[src/rtl/pdp8l_i2c_pkg.sv]
// Shared types and constants for the PDP-8/L front-panel I2C target.
package pdp8l_i2c_pkg;

  // Data bits per byte and the position of the ACK slot in the 9-bit frame.
  localparam logic [3:0] I2C_NBITS  = 4'd8;
  localparam logic [3:0] I2C_ACKBIT = 4'd9;

  // The bit counter is loaded with I2C_ACKBIT at the start of each byte and
  // decremented on every SCL rise; reaching this value means only the ACK
  // slot of the frame remains.
  localparam logic [3:0] I2C_TC = I2C_ACKBIT - I2C_NBITS;

  typedef enum logic [3:0] {
    IDLE,
    ADDR,
    ADDRACK,
    PTR,
    PTRACK,
    WDATA,
    WACK,
    RDATA,
    RACK,
    IGNORE
  } i2c_state_t;

  // Single-cycle bus events produced by the synchronizer/edge detector.
  typedef struct packed {
    logic start;
    logic stop;
    logic sclrise;
    logic sclfall;
  } i2c_ev_t;

endpackage

[src/rtl/pdp8l_i2c_bus_sync.sv]
// Two-flop synchronizer for SCL/SDA plus edge, START and STOP detection.
// Event outputs are single-cycle pulses derived from the synchronized copies.
module i2c_bus_sync (
  input  logic CLOCK,
  input  logic RESET,
  input  logic i2cclk,
  input  logic i2cdai,
  output logic sclrise,
  output logic sclfall,
  output logic start,
  output logic stop,
  output logic sda
);

  logic [1:0] scl_sync;
  logic [1:0] sda_sync;
  logic       scl_d;
  logic       sda_d;

  // Synchronize both bus lines and keep one cycle of history for edge detect.
  // Reset to the idle-bus level so no spurious edge appears on release.
  always_ff @(posedge CLOCK) begin
    if (RESET) begin
      scl_sync <= 2'b11;
      sda_sync <= 2'b11;
      scl_d    <= 1'b1;
      sda_d    <= 1'b1;
    end else begin
      scl_sync <= {scl_sync[0], i2cclk};
      sda_sync <= {sda_sync[0], i2cdai};
      scl_d    <= scl_sync[1];
      sda_d    <= sda_sync[1];
    end
  end

  assign sda     = sda_sync[1];
  assign sclrise =  scl_sync[1] & ~scl_d;
  assign sclfall = ~scl_sync[1] &  scl_d;
  // SDA transitions while SCL is high are bus conditions, not data.
  assign start   =  scl_sync[1] &  sda_d & ~sda_sync[1];
  assign stop    =  scl_sync[1] & ~sda_d &  sda_sync[1];

endmodule

[src/rtl/pdp8l_i2c_target.sv]
// I2C target for the PDP-8/L front-panel bus: address match, register
// pointer, burst write and burst read over a byte-wide strobe interface.
//
// state   | meaning
// --------+-----------------------------------------------------------
// IDLE    | bus free or after STOP; waiting for START
// ADDR    | shifting in the 7-bit address and R/W bit
// ADDRACK | driving ACK for a matched address
// PTR     | shifting in the register-pointer byte
// PTRACK  | driving ACK for the pointer byte
// WDATA   | shifting in a write-data byte
// WACK    | driving ACK for a write-data byte (wrstb fires on entry)
// RDATA   | driving a read byte MSB first
// RACK    | SDA released, sampling the master's ACK/NACK
// IGNORE  | not addressed or read ended by NACK; wait for START/STOP
module pdp8l_i2c_target
  import pdp8l_i2c_pkg::*;
#(
  parameter logic [6:0] DEVADDR = 7'h20,
  parameter int         PTRW    = 4
) (
  input  logic            CLOCK,
  input  logic            RESET,
  input  logic            i2cclk,
  input  logic            i2cdai,
  output logic            i2cdao,
  output logic [PTRW-1:0] regaddr,
  input  logic [7:0]      rddata,
  output logic            wrstb,
  output logic [7:0]      wrdata,
  output logic            selected
);

  i2c_ev_t    ev;
  logic       ev_start;
  logic       ev_stop;
  logic       ev_rise;
  logic       ev_fall;
  logic       sda;

  i2c_state_t      state, state_nxt;
  logic [3:0]      bitcnt, bitcnt_nxt;
  logic [7:0]      shreg, shreg_nxt;
  logic            rw, rw_nxt;
  logic            dao_nxt;
  logic            selected_nxt;
  logic            wrstb_nxt;
  logic [PTRW-1:0] regaddr_nxt;
  logic [7:0]      wrdata_nxt;
  logic            addr_hit;

  i2c_bus_sync u_sync (
    .CLOCK   (CLOCK),
    .RESET   (RESET),
    .i2cclk  (i2cclk),
    .i2cdai  (i2cdai),
    .sclrise (ev_rise),
    .sclfall (ev_fall),
    .start   (ev_start),
    .stop    (ev_stop),
    .sda     (sda)
  );

  assign ev = '{start: ev_start, stop: ev_stop, sclrise: ev_rise, sclfall: ev_fall};

  // The general-call address is never claimed, even if DEVADDR were 0.
  assign addr_hit = (shreg[7:1] == DEVADDR) && (shreg[7:1] != 7'd0);

  // State and datapath registers.
  always_ff @(posedge CLOCK) begin
    if (RESET) begin
      state    <= IDLE;
      bitcnt   <= I2C_ACKBIT;
      shreg    <= 8'h00;
      rw       <= 1'b0;
      i2cdao   <= 1'b1;
      selected <= 1'b0;
      regaddr  <= '0;
      wrdata   <= 8'h00;
      wrstb    <= 1'b0;
    end else begin
      state    <= state_nxt;
      bitcnt   <= bitcnt_nxt;
      shreg    <= shreg_nxt;
      rw       <= rw_nxt;
      i2cdao   <= dao_nxt;
      selected <= selected_nxt;
      regaddr  <= regaddr_nxt;
      wrdata   <= wrdata_nxt;
      wrstb    <= wrstb_nxt;
    end
  end

  // Next-state and output logic; START/STOP take priority over SCL edges.
  always_comb begin
    state_nxt    = state;
    bitcnt_nxt   = bitcnt;
    shreg_nxt    = shreg;
    rw_nxt       = rw;
    dao_nxt      = i2cdao;
    selected_nxt = selected;
    regaddr_nxt  = regaddr;
    wrdata_nxt   = wrdata;
    wrstb_nxt    = 1'b0;

    // Post-write increment lands the cycle after the strobe.
    if (wrstb) regaddr_nxt = regaddr + PTRW'(1);

    if (ev.stop) begin
      state_nxt    = IDLE;
      dao_nxt      = 1'b1;
      selected_nxt = 1'b0;
    end else if (ev.start) begin
      state_nxt    = ADDR;
      bitcnt_nxt   = I2C_ACKBIT;
      dao_nxt      = 1'b1;
      selected_nxt = 1'b0;
    end else begin
      case (state)
        ADDR, PTR, WDATA: begin
          if (ev.sclrise && bitcnt != I2C_TC) begin
            shreg_nxt  = {shreg[6:0], sda};
            bitcnt_nxt = bitcnt - 4'd1;
          end else if (ev.sclfall && bitcnt == I2C_TC) begin
            dao_nxt = 1'b0;
            case (state)
              ADDR: begin
                if (addr_hit) begin
                  state_nxt    = ADDRACK;
                  rw_nxt       = shreg[0];
                  selected_nxt = 1'b1;
                end else begin
                  state_nxt = IGNORE;
                  dao_nxt   = 1'b1;
                end
              end
              PTR: begin
                regaddr_nxt = shreg[PTRW-1:0];
                state_nxt   = PTRACK;
              end
              default: begin
                wrdata_nxt = shreg;
                wrstb_nxt  = 1'b1;
                state_nxt  = WACK;
              end
            endcase
          end
        end
        ADDRACK: begin
          if (ev.sclfall) begin
            bitcnt_nxt = I2C_ACKBIT;
            if (rw) begin
              state_nxt = RDATA;
              shreg_nxt = rddata;
              dao_nxt   = rddata[7];
            end else begin
              state_nxt = PTR;
              dao_nxt   = 1'b1;
            end
          end
        end
        PTRACK, WACK: begin
          if (ev.sclfall) begin
            state_nxt  = WDATA;
            bitcnt_nxt = I2C_ACKBIT;
            dao_nxt    = 1'b1;
          end
        end
        RDATA: begin
          if (ev.sclrise && bitcnt != I2C_TC) begin
            bitcnt_nxt = bitcnt - 4'd1;
          end else if (ev.sclfall) begin
            if (bitcnt == I2C_TC) begin
              state_nxt = RACK;
              dao_nxt   = 1'b1;
            end else begin
              shreg_nxt = {shreg[6:0], 1'b0};
              dao_nxt   = shreg[6];
            end
          end
        end
        RACK: begin
          // Pointer advances on ACK and NACK alike, ahead of the next load.
          if (ev.sclrise) begin
            regaddr_nxt = regaddr + PTRW'(1);
            if (sda) begin
              state_nxt    = IGNORE;
              selected_nxt = 1'b0;
            end
          end else if (ev.sclfall) begin
            state_nxt  = RDATA;
            shreg_nxt  = rddata;
            dao_nxt    = rddata[7];
            bitcnt_nxt = I2C_ACKBIT;
          end
        end
        default: ;
      endcase
    end
  end

endmodule

[config.mk]
export PLATFORM = asap7
export DESIGN_NAME = pdp8l_i2c_target
export DESIGN_NICKNAME = d
export VERILOG_FILES = /design/src/rtl/pdp8l_i2c_pkg.sv /design/src/rtl/pdp8l_i2c_bus_sync.sv /design/src/rtl/pdp8l_i2c_target.sv
export SDC_FILE = /design/constraint.sdc
export NUM_CORES = 1
export LEC_CHECK = 0
export BUFFER_PORTS_ARGS = -buffer_cell BUFx4_ASAP7_75t_R
export CORE_MARGIN = 1
export CORE_UTILIZATION = 50
export CORNER = BC
export DETAILED_ROUTE_END_ITERATION = 16
export PLACE_DENSITY = 0.82
export SLEW_MARGIN = 5
export SYNTH_ARGS = -nofsm -noshare
export SYNTH_HDL_FRONTEND = slang
export SYNTH_SLANG_ARGS = --single-unit
[constraint.sdc]
# times in ps, capacitances in fF
create_clock -name CLOCK -period 255 [get_ports CLOCK]
set_input_delay 12.75 -clock CLOCK [delete_from_list [all_inputs] [get_ports CLOCK]]
set_output_delay 12.75 -clock CLOCK [all_outputs]
set_load 5 [all_outputs]
* Yosys cells after proc, flatten, opt, wreduce, memory -nomap -nowiden
Cells that the tools add are included.
** Storage, ports and cells
- Bits in registers :: 38
- Word-level logic and storage cells :: 155
- Output and inout bits :: 15
- Input port bits :: 12
** Cells by class
- Add/subtract/negate cells :: 2
- Mux-type cells :: 58
- Equality and inequality tests :: 40
- Reductions and logical operators :: 25
- Bitwise operators :: 16
** Operator list (count)
- 4-bit two-way mux :: 22
- 8-bit two-way mux :: 8
- 8-bit case mux with 4 select lines :: 1
- 2-bit inequality test (second input constant) :: 15
- 3-bit inequality test (second input constant) :: 9
- 1-bit two-way mux :: 20
- 4-bit case mux with 5 select lines :: 1
- 10-bit AND reduction :: 2
- 4-bit by 3-bit equality test with 1-bit output (second input constant) :: 4
- 4-bit case mux with 2 select lines :: 2
- 7-bit AND reduction :: 2
- 4-bit case mux with 3 select lines :: 1
- 11-bit AND reduction :: 1
- 1-bit inverter :: 10
- 9-bit AND reduction :: 1
- 3-bit OR reduction :: 3
- 4-bit by 1-bit equality test with 1-bit output (second input constant) :: 2
- 4-bit by 2-bit equality test with 1-bit output (second input constant) :: 2
- 4-bit nonzero test :: 2
- 7-bit by 6-bit equality test with 1-bit output (second input constant) :: 1
- 7-bit nonzero test :: 1
- 1-bit AND :: 6
- 6-bit AND reduction :: 1
- 6-bit nonzero test :: 1
- 19 further kinds :: 23

* Logic depth before layout (Yosys ltp)
Gate-level depths: netlist (run 1).
- Word-level depth :: 8
- Gate-level depth with buffers :: 9
- Mapped depth without buffers :: 6

* Hierarchy
Synthesis (run 1) repeated with hierarchy kept, for this count alone.
** Second synthesis, totals
- Cells, all modules :: 292
- Area total of the unflattened synthesis :: 35.531 sq um
** By module, submodules not included
- pdp8l_i2c_target :: area each 32.630 sq um, sequential area each 9.331 sq um, instances 1, cells an instance 272
- i2c_bus_sync :: area each 2.901 sq um, sequential area each 1.750 sq um, instances 1, cells an instance 20

* Worst setup path before layout (run 1)
Ideal clock, no wire load.
- Kind :: reg2reg
- From :: reg state[0]
- To :: reg state[0]
- Data arrival time :: 201.7 ps
- Data required time :: 239.6 ps
- Buffers on the path :: 2
- Stages on the path, launching flop included :: 9
- Path slack :: 38.0 ps
- Library setup time :: 15.4 ps
- Clock period less this slack :: 217.0 ps
- Cell sequence :: DFFHQNx1 -> BUFx6f -> AND3x2 -> XNOR2x2 -> AO21x1 -> OR4x1 -> BUFx6f -> NAND3x1 -> AND4x2
** Between the ends
- Longest elaborated chain between the ends :: 6
- Elaborated cells on any way between the ends :: 26
- Classes of those cells :: 17 x eq/ne; 5 x mux; 4 x reduce/logical
** Ends and longest elaborated chain
- start, declared :: RTL line pdp8l_i2c_target.sv:41 : i2c_state_t state, state_nxt;
- start signal, assigned :: RTL line pdp8l_i2c_target.sv:82 : state <= state_nxt;
- 4-bit by 2-bit equality test with 1-bit output or 4-bit by 1-bit equality test with 1-bit output (tied branches) :: RTL line pdp8l_i2c_target.sv:119, pdp8l_i2c_target.sv:126
- 4-bit case mux with 2 select lines :: RTL line pdp8l_i2c_target.sv:126 : case (state)
- 4-bit two-way mux :: RTL line pdp8l_i2c_target.sv:124 : end else if (ev.sclfall && bitcnt == I2C_TC) begin
- 4-bit two-way mux :: RTL line pdp8l_i2c_target.sv:121 : if (ev.sclrise && bitcnt != I2C_TC) begin
- 4-bit case mux with 5 select lines :: RTL line pdp8l_i2c_target.sv:119 : case (state)
- 1-bit two-way mux :: RTL line pdp8l_i2c_target.sv:113 : end else if (ev.start) begin
Several ways; a longest one is shown, not always the timed one. The select of a mux whose other input is x is not followed.
A chain may end at the register's enable or synchronous reset.

* Final worst setup path (run 1)
- From :: reg state[1]
- To :: reg state[2]
** Between the ends
- Longest elaborated chain between the ends :: 5
- Elaborated cells on any way between the ends :: 25
- Classes of those cells :: 17 x eq/ne; 4 x mux; 4 x reduce/logical
** Ends and longest elaborated chain (RTL line)
- 4-bit by 2-bit equality test with 1-bit output or 4-bit by 1-bit equality test with 1-bit output (tied branches) :: pdp8l_i2c_target.sv:119, pdp8l_i2c_target.sv:126
- 4-bit case mux with 2 select lines :: pdp8l_i2c_target.sv:126
- 4-bit two-way mux :: pdp8l_i2c_target.sv:124
- 4-bit two-way mux :: pdp8l_i2c_target.sv:121
- 4-bit case mux with 5 select lines :: pdp8l_i2c_target.sv:119
Several ways; a longest one is shown, not always the timed one. The select of a mux whose other input is x is not followed.

==> summary.md, run 1 <==
| Metric | Value |
|---|---|
| Cell at the root of the clock tree | `BUFx2_ASAP7_75t_R` |
| Startpoint of the worst register-to-register path | `state[1]` |
| Starting utilization of the core area | `51.4%` |
| Clock input transition at the sequential cells of the worst setup and hold paths | `29 ps` |
| Relative slew slack | `69.9%` |
| Post-route antenna net violation count | `0` |
| Final-layout fill cell count | `347` |
| Count of vias placed by the detailed router | `2583` |
| Core ar. | `66.9 µm²` |
| Portion of the post-synthesis area used by sequential elements | `32.2%` |
| Fraction of the core area covered by cells at the end of the flow | `59.7%` |
| Net total in the final layout | `321` |
| Power density over the cells | `30300 nW/µm²` |
| Worst IR Drop VDD | `0.00796 V` |
| Floorplan die area | `106 µm²` |
| Startpoint of the worst setup timing path | `state[1]` |
| Average footprint of a synthesized cell | `0.125 µm²` |
| Achievable clock frequency | `4320 MHz` |
| Cells after Synth | `275` |
| Grt total ovfl | `0` |
| Later-pin clock latency in the skew report | `41 ps` |
| Count of boundary I/O pins | `27` |
| FP Rows | `30` |
| HP Class | `in2reg` |
| Fraction of layout instances using a drive strength above 1 | `38.7%` |
| Category of the worst setup path capture point | `register` |
| Total setup violations reported at the end of the flow | `0` |
| Via-per-instance ratio | `6.98` |
| Clk buf depth | `2` |
| Number of optimization iterations in the first detailed-route pass | `4` |
| Class of the most critical setup path | `reg2reg` |
| Wirelength, routed | `638 µm` |
| Tcrit/Tclk final | `90.8%` |
| Area of the mapped netlist | `34.4 µm²` |
| Total CTS buffers | `5` |
| Status | `complete, no violations` |
| Clock network fraction of total power | `16.2%` |
| Required arrival time at the worst endpoint | `291 ps` |
| Worst clock skew on the final layout | `3.87 ps` |
| Seq cells post-synth | `38` |
| Wire length of the first global-routing pass | `1.04 mm` |
| Storage cell area | `11.1 µm²` |
| Mapped Nets | `287` |
| Antenna cells | `0` |
| Pint | `0.739 mW` |
| Data arrival time at the worst-slack endpoint | `267 ps` |
| Clock tree from TritonCTS | `built` |
| Unique cell type count in the Yosys netlist | `40` |
| Fin crit period | `231 ps` |
| Vert. Die Dim | `10.3 µm` |
| Number of port buffers | `26` |
| Final Hold Vio Count | `0` |
| Post-DP HPWL | `485 µm` |
| Switching part of the total power | `38.9%` |
| Leakage power | `27.2 nW` |
| Weighted congestion at the end of routability-driven global placement | `0.524` |
| Sequential power share | `30.2%` |
| Setup_tns | `0 ps` |
| Number of buffers inserted to repair setup after CTS | `0` |
| Combinational cell fraction of total power | `53.6%` |
| Area added between synthesis and finish | `16.1%` |
| Number of pins exceeding their max-slew limit in the final report | `0` |
| Sink count of the clock tree | `38` |
| Ys Warns | `1` |
| NetSw | `0.470 mW` |
| Overall global routing resource usage | `7.41%` |
| Total number of H-tree levels | `2` |
| Violation count after the first detailed-routing iteration | `52` |
| Cell area after placement | `38.3 µm²` |
| RSZ-0062 raised after global routing | `no` |
| Worst Hold Launch | `RESET` |
| Number of global-route vias before repair | `2251` |
| DIE WIDTH | `10.3 µm` |
| Remaining DRCs | `0` |
| Area of the multi-input gates | `20.5 µm²` |
| Reg-to-reg setup timing slack | `24 ps` |
| Worst-Margin Slew | `96.3 ps` |
| Critical Path Fanout Max | `7` |
| Max-cap violation count | `0` |
| Maximum number of pins on one net before global-route repair | `20` |
| Launching element type of the critical path | `register` |
| Wire length per cell after detailed routing | `1.72 µm` |
| Design Area, Final | `39.9 µm²` |
## cell type report
type	instances	area share, %
multi-input cells	191	51.4
well taps	60	4.38
inverters	32	3.73
clock buffers	8	2.89
flip-flops and latches	38	27.8
repair buffers	41	9.86
## final timing paths
kind,to,cells after the start
setup / recovery,state[2],8
hold / removal,shreg[5],4
setup reg to reg,state[2],8
hold reg to reg,u_sync.scl_sync[1],1
## power groups by stage
stage	logic, mW	registers (mW)	clock network, mW
5_1_grt	0.673	0.369	0.203
3_3_place_gp	0.637	0.375	0
3_5_place_dp	0.640	0.375	0
4_1_cts	0.643	0.365	0.197
6_report	0.648	0.366	0.196
2_1_floorplan	0.610	0.354	0
## cell usage after synthesis (all sizes together)
cell    number  area (µm²)
AO21        13        1.14
OR4          3       0.321
NAND2       37        3.30
AO32         2       0.233
OA211       15        1.75
AOI211       8        1.40
INV         32        1.49
AND4         6       0.627
BUF         14        1.31
OAI21        4       0.467
AND2        15        1.37
AND5         1       0.117
OR2          5       0.437
OAI22        3       0.437
AO31         1       0.233
OA21        16        1.63
AND3        18        1.59
NOR2         5       0.437
OR5          3       0.350
NAND3        1       0.160
OA33         1       0.146
AO22         2       0.262
NOR3         1       0.160
AOI221       2       0.408
XOR2         3       0.481
AOI21        5       0.583
AO221        3       0.437
XNOR2        6       0.962
OR3         12        1.08
DFFHQN      38        11.1
## state kept, by name, indices dropped and copies added (netlist names), 2 cells and up
register,cells
u_sync.sda_sync,2
shreg,8
wrdata,8
state,4
u_sync.scl_sync,2
regaddr,4
bitcnt,4
## routing by layer
layer	part of all wire, %	wire, µm	vias up	global-route usage (%)
M2	38	241	1353	17.0
M6	0	0	0	0
M7	0	0	-	0
M4	11	71	24	2.13
M5	3.1	20	0	2.45
M3	48	304	177	14.4
M1	-	-	1029	-
## timing repair
item	CTS	global route
hold buffers	3	3
gates resized for setup	0	0
endpoints found under the hold margin	11	3
## cell usage in the layout (no fill, tap or decap), types with 8 or more instances in the layout
cell type             Yosys  layout
OA211x2_ASAP7_75t_R      15      15
AO21x1_ASAP7_75t_R       13      13
BUFx2_ASAP7_75t_R         6      11
NAND2x1_ASAP7_75t_R      36      36
AND3x1_ASAP7_75t_R       17      17
BUFx3_ASAP7_75t_R         5       8
AOI211x1_ASAP7_75t_R      8       8
OA21x2_ASAP7_75t_R       16      16
DFFHQNx1_ASAP7_75t_R     38      38
AND2x2_ASAP7_75t_R       14      14
OR3x1_ASAP7_75t_R        10      10
INVx1_ASAP7_75t_R        29      29
BUFx4_ASAP7_75t_R         0      26
## metrics by stage
| step | instances | total power, mW | setup WS [ps] | hold slack [ps] |
|---|---|---|---|---|
| after floorplan | 275 | 0.963 | 38.0 | 17.3 |
| after global placement | 356 | 1.01 | 25.5 | 30.9 |
| after detailed placement | 356 | 1.01 | 22.7 | 31.5 |
| after CTS | 367 | 1.21 | 25.3 | 0.495 |
| after global routing | 370 | 1.25 | 17.6 | 10.8 |
| final | 370 | 1.21 | 23.5 | 12.6 |
## critical path: stages, from the launching register on
cell and delay, ps:
DFFHQNx1_ASAP7_75t_R 58, BUFx3_ASAP7_75t_R 25, INVx2_ASAP7_75t_R 11, AND3x1_ASAP7_75t_R 22
AO32x1_ASAP7_75t_R 27, OR4x1_ASAP7_75t_R 32, BUFx3_ASAP7_75t_R 21, NAND2x1_ASAP7_75t_R 8
OA211x2_ASAP7_75t_R 21
## logic make-up (layout without fill, tap and decap cells)
kind of cell	count (synthesis)	in the layout	share of synthesized area, %
AOI/OAI and AO/OA	75	75	26.5
and+or+nand+nor	107	107	28.9
buffers and inverters	46	81	8.14
DFF	38	38	32.2
xor gates and xnor gates	9	9	4.20
Note: power is estimated with default switching activity, not from simulation.
==> inputs of run 2 (changes only) <==
--- a/config.mk
+++ b/config.mk
@@ -5,12 +5,15 @@
 export SDC_FILE = /design/constraint.sdc
 export NUM_CORES = 1
 export LEC_CHECK = 0
+export ABC_AREA = 1
 export BUFFER_PORTS_ARGS = -buffer_cell BUFx4_ASAP7_75t_R
 export CORE_MARGIN = 1
 export CORE_UTILIZATION = 50
 export CORNER = BC
+export CTS_BUF_LIST = BUFx4_ASAP7_75t_R BUFx8_ASAP7_75t_R BUFx16f_ASAP7_75t_R
 export DETAILED_ROUTE_END_ITERATION = 16
 export PLACE_DENSITY = 0.82
+export RECOVER_POWER = 25
 export SLEW_MARGIN = 5
 export SYNTH_ARGS = -nofsm -noshare
 export SYNTH_HDL_FRONTEND = slang
==> summary.md, run 2 <==
| Metric | Value |
|---|---|
| Status | `complete, no violations` |
| Buffering stage count on the worst path with inverters included | `2` |
| Category of the worst setup path capture point | `register` |
| Number of pins exceeding their max-slew limit in the final report | `0` |
| Critical-path cell with the highest stage delay | `DFFHQNx1_ASAP7_75t_R` |
| Grt total ovfl | `0` |
| Total setup violations reported at the end of the flow | `0` |
| Max-cap violation count | `0` |
| Adder-Cell Fraction of Synth Area | `0%` |
| Fraction of the mapped netlist area in compound gates | `23.1%` |
| Busiest metal layer after global routing | `M2` |
| RSZ-0062 raised after global routing | `no` |
| Total chip power | `1.30 mW` |
| Crit path largest cell delay | `61 ps` |
| Vert. Die Dim | `11.0 µm` |
| Net total in the final layout | `386` |
| Final Hold Vio Count | `0` |
| Total number of H-tree levels | `2` |
| Cell at the root of the clock tree | `BUFx4_ASAP7_75t_R` |
| Worst-Margin Slew | `82.7 ps` |
| Number of port buffers | `26` |
| Cell occurring most often along the worst timing path | `NAND2x2_ASAP7_75t_R` |
| Area share of and/or/nand/nor cells after synthesis | `38.8%` |
| Category of cells accounting for the largest share of critical-path delay | `simple AND/OR/NAND/NOR gates` |
| Seq cells post-synth | `38` |
| Combinational cell fraction of total power | `59.5%` |
| Fin crit period | `230 ps` |
| Clock network fraction of total power | `15.8%` |
| Area of the mapped netlist | `40.8 µm²` |
| Area added between synthesis and finish | `12.9%` |
| Post-route antenna net violation count | `0` |
| Total CTS buffers | `5` |
| Unique cell type count in the Yosys netlist | `27` |
| HP Class | `in2reg` |
| Worst clock skew on the final layout | `3.56 ps` |
| Dominant combinational cell family by area after synthesis | `simple AND/OR/NAND/NOR gates` |
| Sequential power share | `24.7%` |
| Floorplan die area | `122 µm²` |
| Wirelength, routed | `698 µm` |
| Antenna cells | `0` |
| Post-DP HPWL | `559 µm` |
| Startpoint of the worst register-to-register path | `state[1]` |
| Power density over the cells | `28200 nW/µm²` |
| Maximum number of pins on one net before global-route repair | `18` |
| Count of vias placed by the detailed router | `2735` |
| Dominant cells by area after synthesis | `DFFHQNx1_ASAP7_75t_R, NAND2x1_ASAP7_75t_R, OAI21x1_ASAP7_75t_R` |
| Overall global routing resource usage | `7.30%` |
| Tcrit/Tclk final | `90.2%` |
| Most frequent cells in the layout | `NAND2x1_ASAP7_75t_R, INVx1_ASAP7_75t_R, NOR2x1_ASAP7_75t_R, DFFHQNx1_ASAP7_75t_R, OAI21x1_ASAP7_75t_R` |
| Dominant cell by count in the synthesized netlist | `NAND2x1_ASAP7_75t_R` |
| Weighted congestion at the end of routability-driven global placement | `0.562` |
| Fraction of layout instances using a drive strength above 1 | `27.2%` |
| Most common library cell in the layout ignoring fill and taps | `NAND2x1_ASAP7_75t_R` |
| FP Rows | `33` |
| Clock tree from TritonCTS | `built` |
| M3 Resource Use GR | `15.0%` |
| M4 GRT Util | `2.17%` |
| Startpoint of the worst setup timing path | `state[1]` |
| M2 layer usage reported by global route | `16.9%` |
| Data arrival time at the worst-slack endpoint | `261 ps` |
| Later-pin clock latency in the skew report | `44 ps` |
| Violation count after the first detailed-routing iteration | `50` |
| Switching part of the total power | `49.1%` |
| Number of buffers inserted to repair setup after CTS | `0` |
| Final-layout fill cell count | `401` |
| Remaining DRCs | `0` |
| DIE WIDTH | `11.0 µm` |
| Setup_tns | `0 ps` |
| FFs w/ async S/R, synth | `0%` |
| Worst Hold Launch | `rddata[7]` |
| Sink count of the clock tree | `38` |
| Wire length of the first global-routing pass | `1.17 mm` |
| Leakage power | `30.4 nW` |
| Class of the most critical setup path | `reg2reg` |
| Xor-xnor portion of the synthesized cell area | `2.39%` |
| Average footprint of a synthesized cell | `0.119 µm²` |
| Critical Path Fanout Max | `8` |
| Launching element type of the critical path | `register` |
| Relative slew slack | `74.2%` |
| Worst IR Drop VDD | `0.00721 V` |
| Commonest cells in the synthesized netlist | `NAND2x1_ASAP7_75t_R, INVx1_ASAP7_75t_R, DFFHQNx1_ASAP7_75t_R, NOR2x1_ASAP7_75t_R, OAI21x1_ASAP7_75t_R` |
| Via-per-instance ratio | `6.20` |
| Core ar. | `79.9 µm²` |
| Count of boundary I/O pins | `27` |
| Required arrival time at the worst endpoint | `286 ps` |
| Number of global-route vias before repair | `2611` |
| Achievable clock frequency | `4350 MHz` |
| CP cell instances | `INVx3, NOR2x1, NAND2x2, NAND2x2, INVx2, NAND2x1, NAND3x1, OAI21x1, AOI21x1` |
| Largest area contributor in the synthesized netlist | `DFFHQNx1_ASAP7_75t_R` |
| Primary FF master, synth | `DFFHQNx1_ASAP7_75t_R` |
| Clk buf depth | `2` |
| Number of optimization iterations in the first detailed-route pass | `4` |
| Proportion of netlist area held by the largest area contributor | `27.2%` |
| Top Registers | `shreg: 8 flops, wrdata: 8 flops` |
| Cells after Synth | `343` |
| Wire length per cell after detailed routing | `1.58 µm` |
| NetSw | `0.638 mW` |
| Portion of the post-synthesis area used by sequential elements | `27.2%` |
| Clock input transition at the sequential cells of the worst setup and hold paths | `19 ps` |
| Pint | `0.660 mW` |
| Ys Warns | `1` |
| Mapped Nets | `355` |
| Starting utilization of the core area | `51.1%` |
-- run 2: worst reg2reg max path, stage delays in order (launching register included) --
cell and delay (ps):
DFFHQNx1_ASAP7_75t_R 61, INVx3_ASAP7_75t_R 18, NOR2x1_ASAP7_75t_R 15, NAND2x2_ASAP7_75t_R 24, NAND2x2_ASAP7_75t_R 14, INVx2_ASAP7_75t_R 10
NAND2x1_ASAP7_75t_R 10, NAND3x1_ASAP7_75t_R 41, OAI21x1_ASAP7_75t_R 14, AOI21x1_ASAP7_75t_R 11
-- run 2: timing repair --
| item | 4_1_cts | 5_1_grt |
|---|---|---|
| endpoints found under the setup margin | 0 | 0 |
| hold endpoints to repair | 14 | 2 |
| gates resized for setup | 0 | 0 |
| hold buffers | 3 | 2 |
-- run 2: through the flow --
stage | cell area [µm²] | std cells | util, % | hold WS, ps | worst slack [ps]
final | 46.1 | 441 | 57.7 | 2.00 | 25.1
after global routing | 46.1 | 441 | 57.7 | 2.02 | 18.1
after CTS | 46.0 | 439 | 57.5 | 0.192 | 27.8
after detailed placement | 44.5 | 428 | 55.7 | 31.1 | 25.1
after global placement | 44.5 | 428 | 55.7 | 30.6 | 28.6
after floorplan | 40.8 | 343 | - | 17.3 | 47.6
-- run 2: worst paths after layout --
kind / end / slack (ps) / cells past startpoint
setup / recovery: shreg[0] / 25 / 9
hold / removal: i2cdao / 2 / 4
setup reg to reg: shreg[0] / 25 / 9
hold reg to reg: u_sync.scl_sync[1] / 31 / 1
-- run 2: area by class of cell --
type                            count  area, µm²  area share (%)
Sequential cell                    38       11.1            24.1
Clock buffer                        7       1.15            2.50
Clock inverter                      1     0.0729           0.158
Inverter                           52       2.43            5.29
Tap cell                           66       1.92            4.18
Multi-Input combinational cell    244       26.2            57.0
Timing Repair Buffer               33       3.15            6.84
-- run 2: power groups by stage --
stage	registers, mW	logic (mW)	clock network (mW)
6_report	0.321	0.772	0.205
5_1_grt	0.324	0.802	0.212
3_3_place_gp	0.330	0.761	0
2_1_floorplan	0.310	0.743	0
4_1_cts	0.321	0.771	0.206
3_5_place_dp	0.330	0.768	0
-- run 2: kinds of logic (layout without fill, tap and decap cells) --
kind of cell | Yosys count | count (layout)
and+or+nand+nor | 152 | 152
AOI/OAI and AO/OA | 86 | 86
buffers and inverters | 61 | 93
DFF | 38 | 38
xor gates and xnor gates | 6 | 6
-- run 2: per-layer routing --
layer  up-vias  wire (µm)
M1        1145          -
M2        1453        280
M3         115        353
M4          22         53
M5           0         11
M6           0          0
M7           -          0
==> inputs of run 3 (changes only) <==
==> constraint.sdc (replaced) <==
# times in ps, capacitances in fF
create_clock -name CLOCK -period 265 [get_ports CLOCK]
set_input_delay 13.25 -clock CLOCK [delete_from_list [all_inputs] [get_ports CLOCK]]
set_output_delay 13.25 -clock CLOCK [all_outputs]
set_load 5 [all_outputs]
==> summary.md, run 3 (same netlist as run 2, synthesis figures left out) <==
| Metric | Value |
|---|---|
| Status | `complete, no violations` |
| Top Registers | `shreg: 8 flops, wrdata: 8 flops` |
| Max-cap violation count | `0` |
| Power density over the cells | `26800 nW/µm²` |
| Tcrit/Tclk final | `86.1%` |
| Vert. Die Dim | `11.0 µm` |
| Post-DP HPWL | `558 µm` |
| Wirelength, routed | `700 µm` |
| Grt total ovfl | `0` |
| Floorplan die area | `122 µm²` |
| Fin crit period | `228 ps` |
| Via-per-instance ratio | `6.25` |
| Most common library cell in the layout ignoring fill and taps | `NAND2x1_ASAP7_75t_R` |
| Sink count of the clock tree | `38` |
| Leakage power | `30.1 nW` |
| Category of the worst setup path capture point | `register` |
| Later-pin clock latency in the skew report | `43 ps` |
| Number of port buffers | `26` |
| Clk buf depth | `2` |
| Required arrival time at the worst endpoint | `302 ps` |
| Setup_tns | `0 ps` |
| Maximum number of pins on one net before global-route repair | `18` |
| Relative slew slack | `75.0%` |
| Cell area after placement | `44.5 µm²` |
| Remaining DRCs | `0` |
| Clock input transition at the sequential cells of the worst setup and hold paths | `20 ps` |
| Class of the most critical setup path | `reg2reg` |
| Data arrival time at the worst-slack endpoint | `265 ps` |
| Net total in the final layout | `384` |
| Total instance count after detailed placement | `428` |
| Final-layout fill cell count | `414` |
| Number of standard cells in the layout, taps in and fillers out | `439` |
| Post-route antenna net violation count | `0` |
| DR WL M4 | `52 µm` |
| Area added between synthesis and finish | `12.2%` |
| Total number of H-tree levels | `2` |
| DIE WIDTH | `11.0 µm` |
| Antenna cells | `0` |
| Achievable clock frequency | `4380 MHz` |
| Design Area, Final | `45.8 µm²` |
| HP Class | `in2reg` |
| Fraction of layout instances using a drive strength above 1 | `26.8%` |
| Wire length of the first global-routing pass | `1.16 mm` |
| Count of boundary I/O pins | `27` |
| Overall global routing resource usage | `7.25%` |
| Count of vias placed by the detailed router | `2744` |
| Clock tree from TritonCTS | `built` |
| Weighted congestion at the end of routability-driven global placement | `0.562` |
| Core ar. | `79.9 µm²` |
| Worst-Margin Slew | `79.9 ps` |
| M3 WL | `348 µm` |
| Post-route worst hold slack | `0.633 ps` |
| Total CTS buffers | `5` |
| Cell at the root of the clock tree | `BUFx4_ASAP7_75t_R` |
| Wire length per cell after detailed routing | `1.59 µm` |
| Critical Path Fanout Max | `8` |
| Number of global-route vias before repair | `2583` |
| Final Hold Vio Count | `0` |
| Worst IR Drop VDD | `0.00628 V` |
| Launching element type of the critical path | `register` |
| Violation count after the first detailed-routing iteration | `68` |
| Number of optimization iterations in the first detailed-route pass | `4` |
| RSZ-0062 raised after global routing | `no` |
| Worst clock skew on the final layout | `2.96 ps` |
| FP Rows | `33` |
| Most frequent cells in the layout | `NAND2x1_ASAP7_75t_R, INVx1_ASAP7_75t_R, NOR2x1_ASAP7_75t_R, DFFHQNx1_ASAP7_75t_R, OAI21x1_ASAP7_75t_R` |
| Starting utilization of the core area | `51.1%` |
| Detailed-routing wirelength on M2 | `283 µm` |
| Total setup violations reported at the end of the flow | `0` |
| Number of pins exceeding their max-slew limit in the final report | `0` |
| Total chip power | `1.22 mW` |
run 3: cell count changes in the layout (fill, tap and decap cells not counted):
cell,change
BUFx2_ASAP7_75t_R,-2
INVx3_ASAP7_75t_R,-1
BUFx8_ASAP7_75t_R,+1
BUFx16f_ASAP7_75t_R,-1
INVx2_ASAP7_75t_R,+1
run 3: where the power goes:
group	switching, mW	total (mW)	internal, mW	leakage [nW]
combinational	0.488	0.741	0.254	23.2
sequential	0.0425	0.309	0.266	5.96
clock	0.0769	0.174	0.0971	0.892
total	0.607	1.22	0.617	30.1
run 3: repair_timing:
item	4_1_cts	5_1_grt
setup buffers	0	0
gates resized for setup	0	0
hold buffers	3	0
hold endpoints to repair	14	0
run 3: path summary, 6_finish.rpt:
kind                                    startpoint            endpoint  depth (start not counted)  slack, ps
worst max-delay path                      state[0]            state[1]                          9         37
worst max register to register            state[0]            state[1]                          9         37
worst min register to register  u_sync.scl_sync[0]  u_sync.scl_sync[1]                          1         31
worst min-delay path                     rddata[7]              i2cdao                          4        0.6
run 3: final cells by class:
cell class              instances  area [µm²]  share of cell area [%]
clock buffers                   7        1.01                    2.20
flip-flops and latches         38        11.1                    24.2
multi-input cells             244        26.2                    57.4
clock inverters                 1      0.0583                   0.127
well taps                      66        1.92                    4.21
inverters                      52        2.43                    5.32
repair buffers                 31        3.00                    6.56
run 3: per-stage QoR:
stage	util (%)	setup WS, ps
after floorplan	-	57.6
after global placement	55.7	38.6
after detailed placement	55.7	34.2
after CTS	57.3	38.5
after global routing	57.3	29.7
final	57.3	36.9
run 3: routing by layer:
metal | track usage (%) | vias to the layer above | part of all wire (%)
M1 | - | 1142 | -
M5 | 1.43 | 0 | 2.3
M6 | 0 | 0 | 0
M2 | 16.8 | 1459 | 40
M3 | 14.7 | 114 | 50
M4 | 2.20 | 29 | 7.4
M7 | 0 | - | 0
run 3: worst max-delay path, stage by stage, from the launching register on:
cell                  delay [ps]
DFFHQNx1_ASAP7_75t_R          67
NOR2x2_ASAP7_75t_R            28
NAND2x2_ASAP7_75t_R           26
NOR2x2_ASAP7_75t_R            15
AOI21x1_ASAP7_75t_R           20
NAND2x1_ASAP7_75t_R           15
INVx2_ASAP7_75t_R             10
NAND2x2_ASAP7_75t_R           11
AND2x2_ASAP7_75t_R            20
NOR2x2_ASAP7_75t_R             7
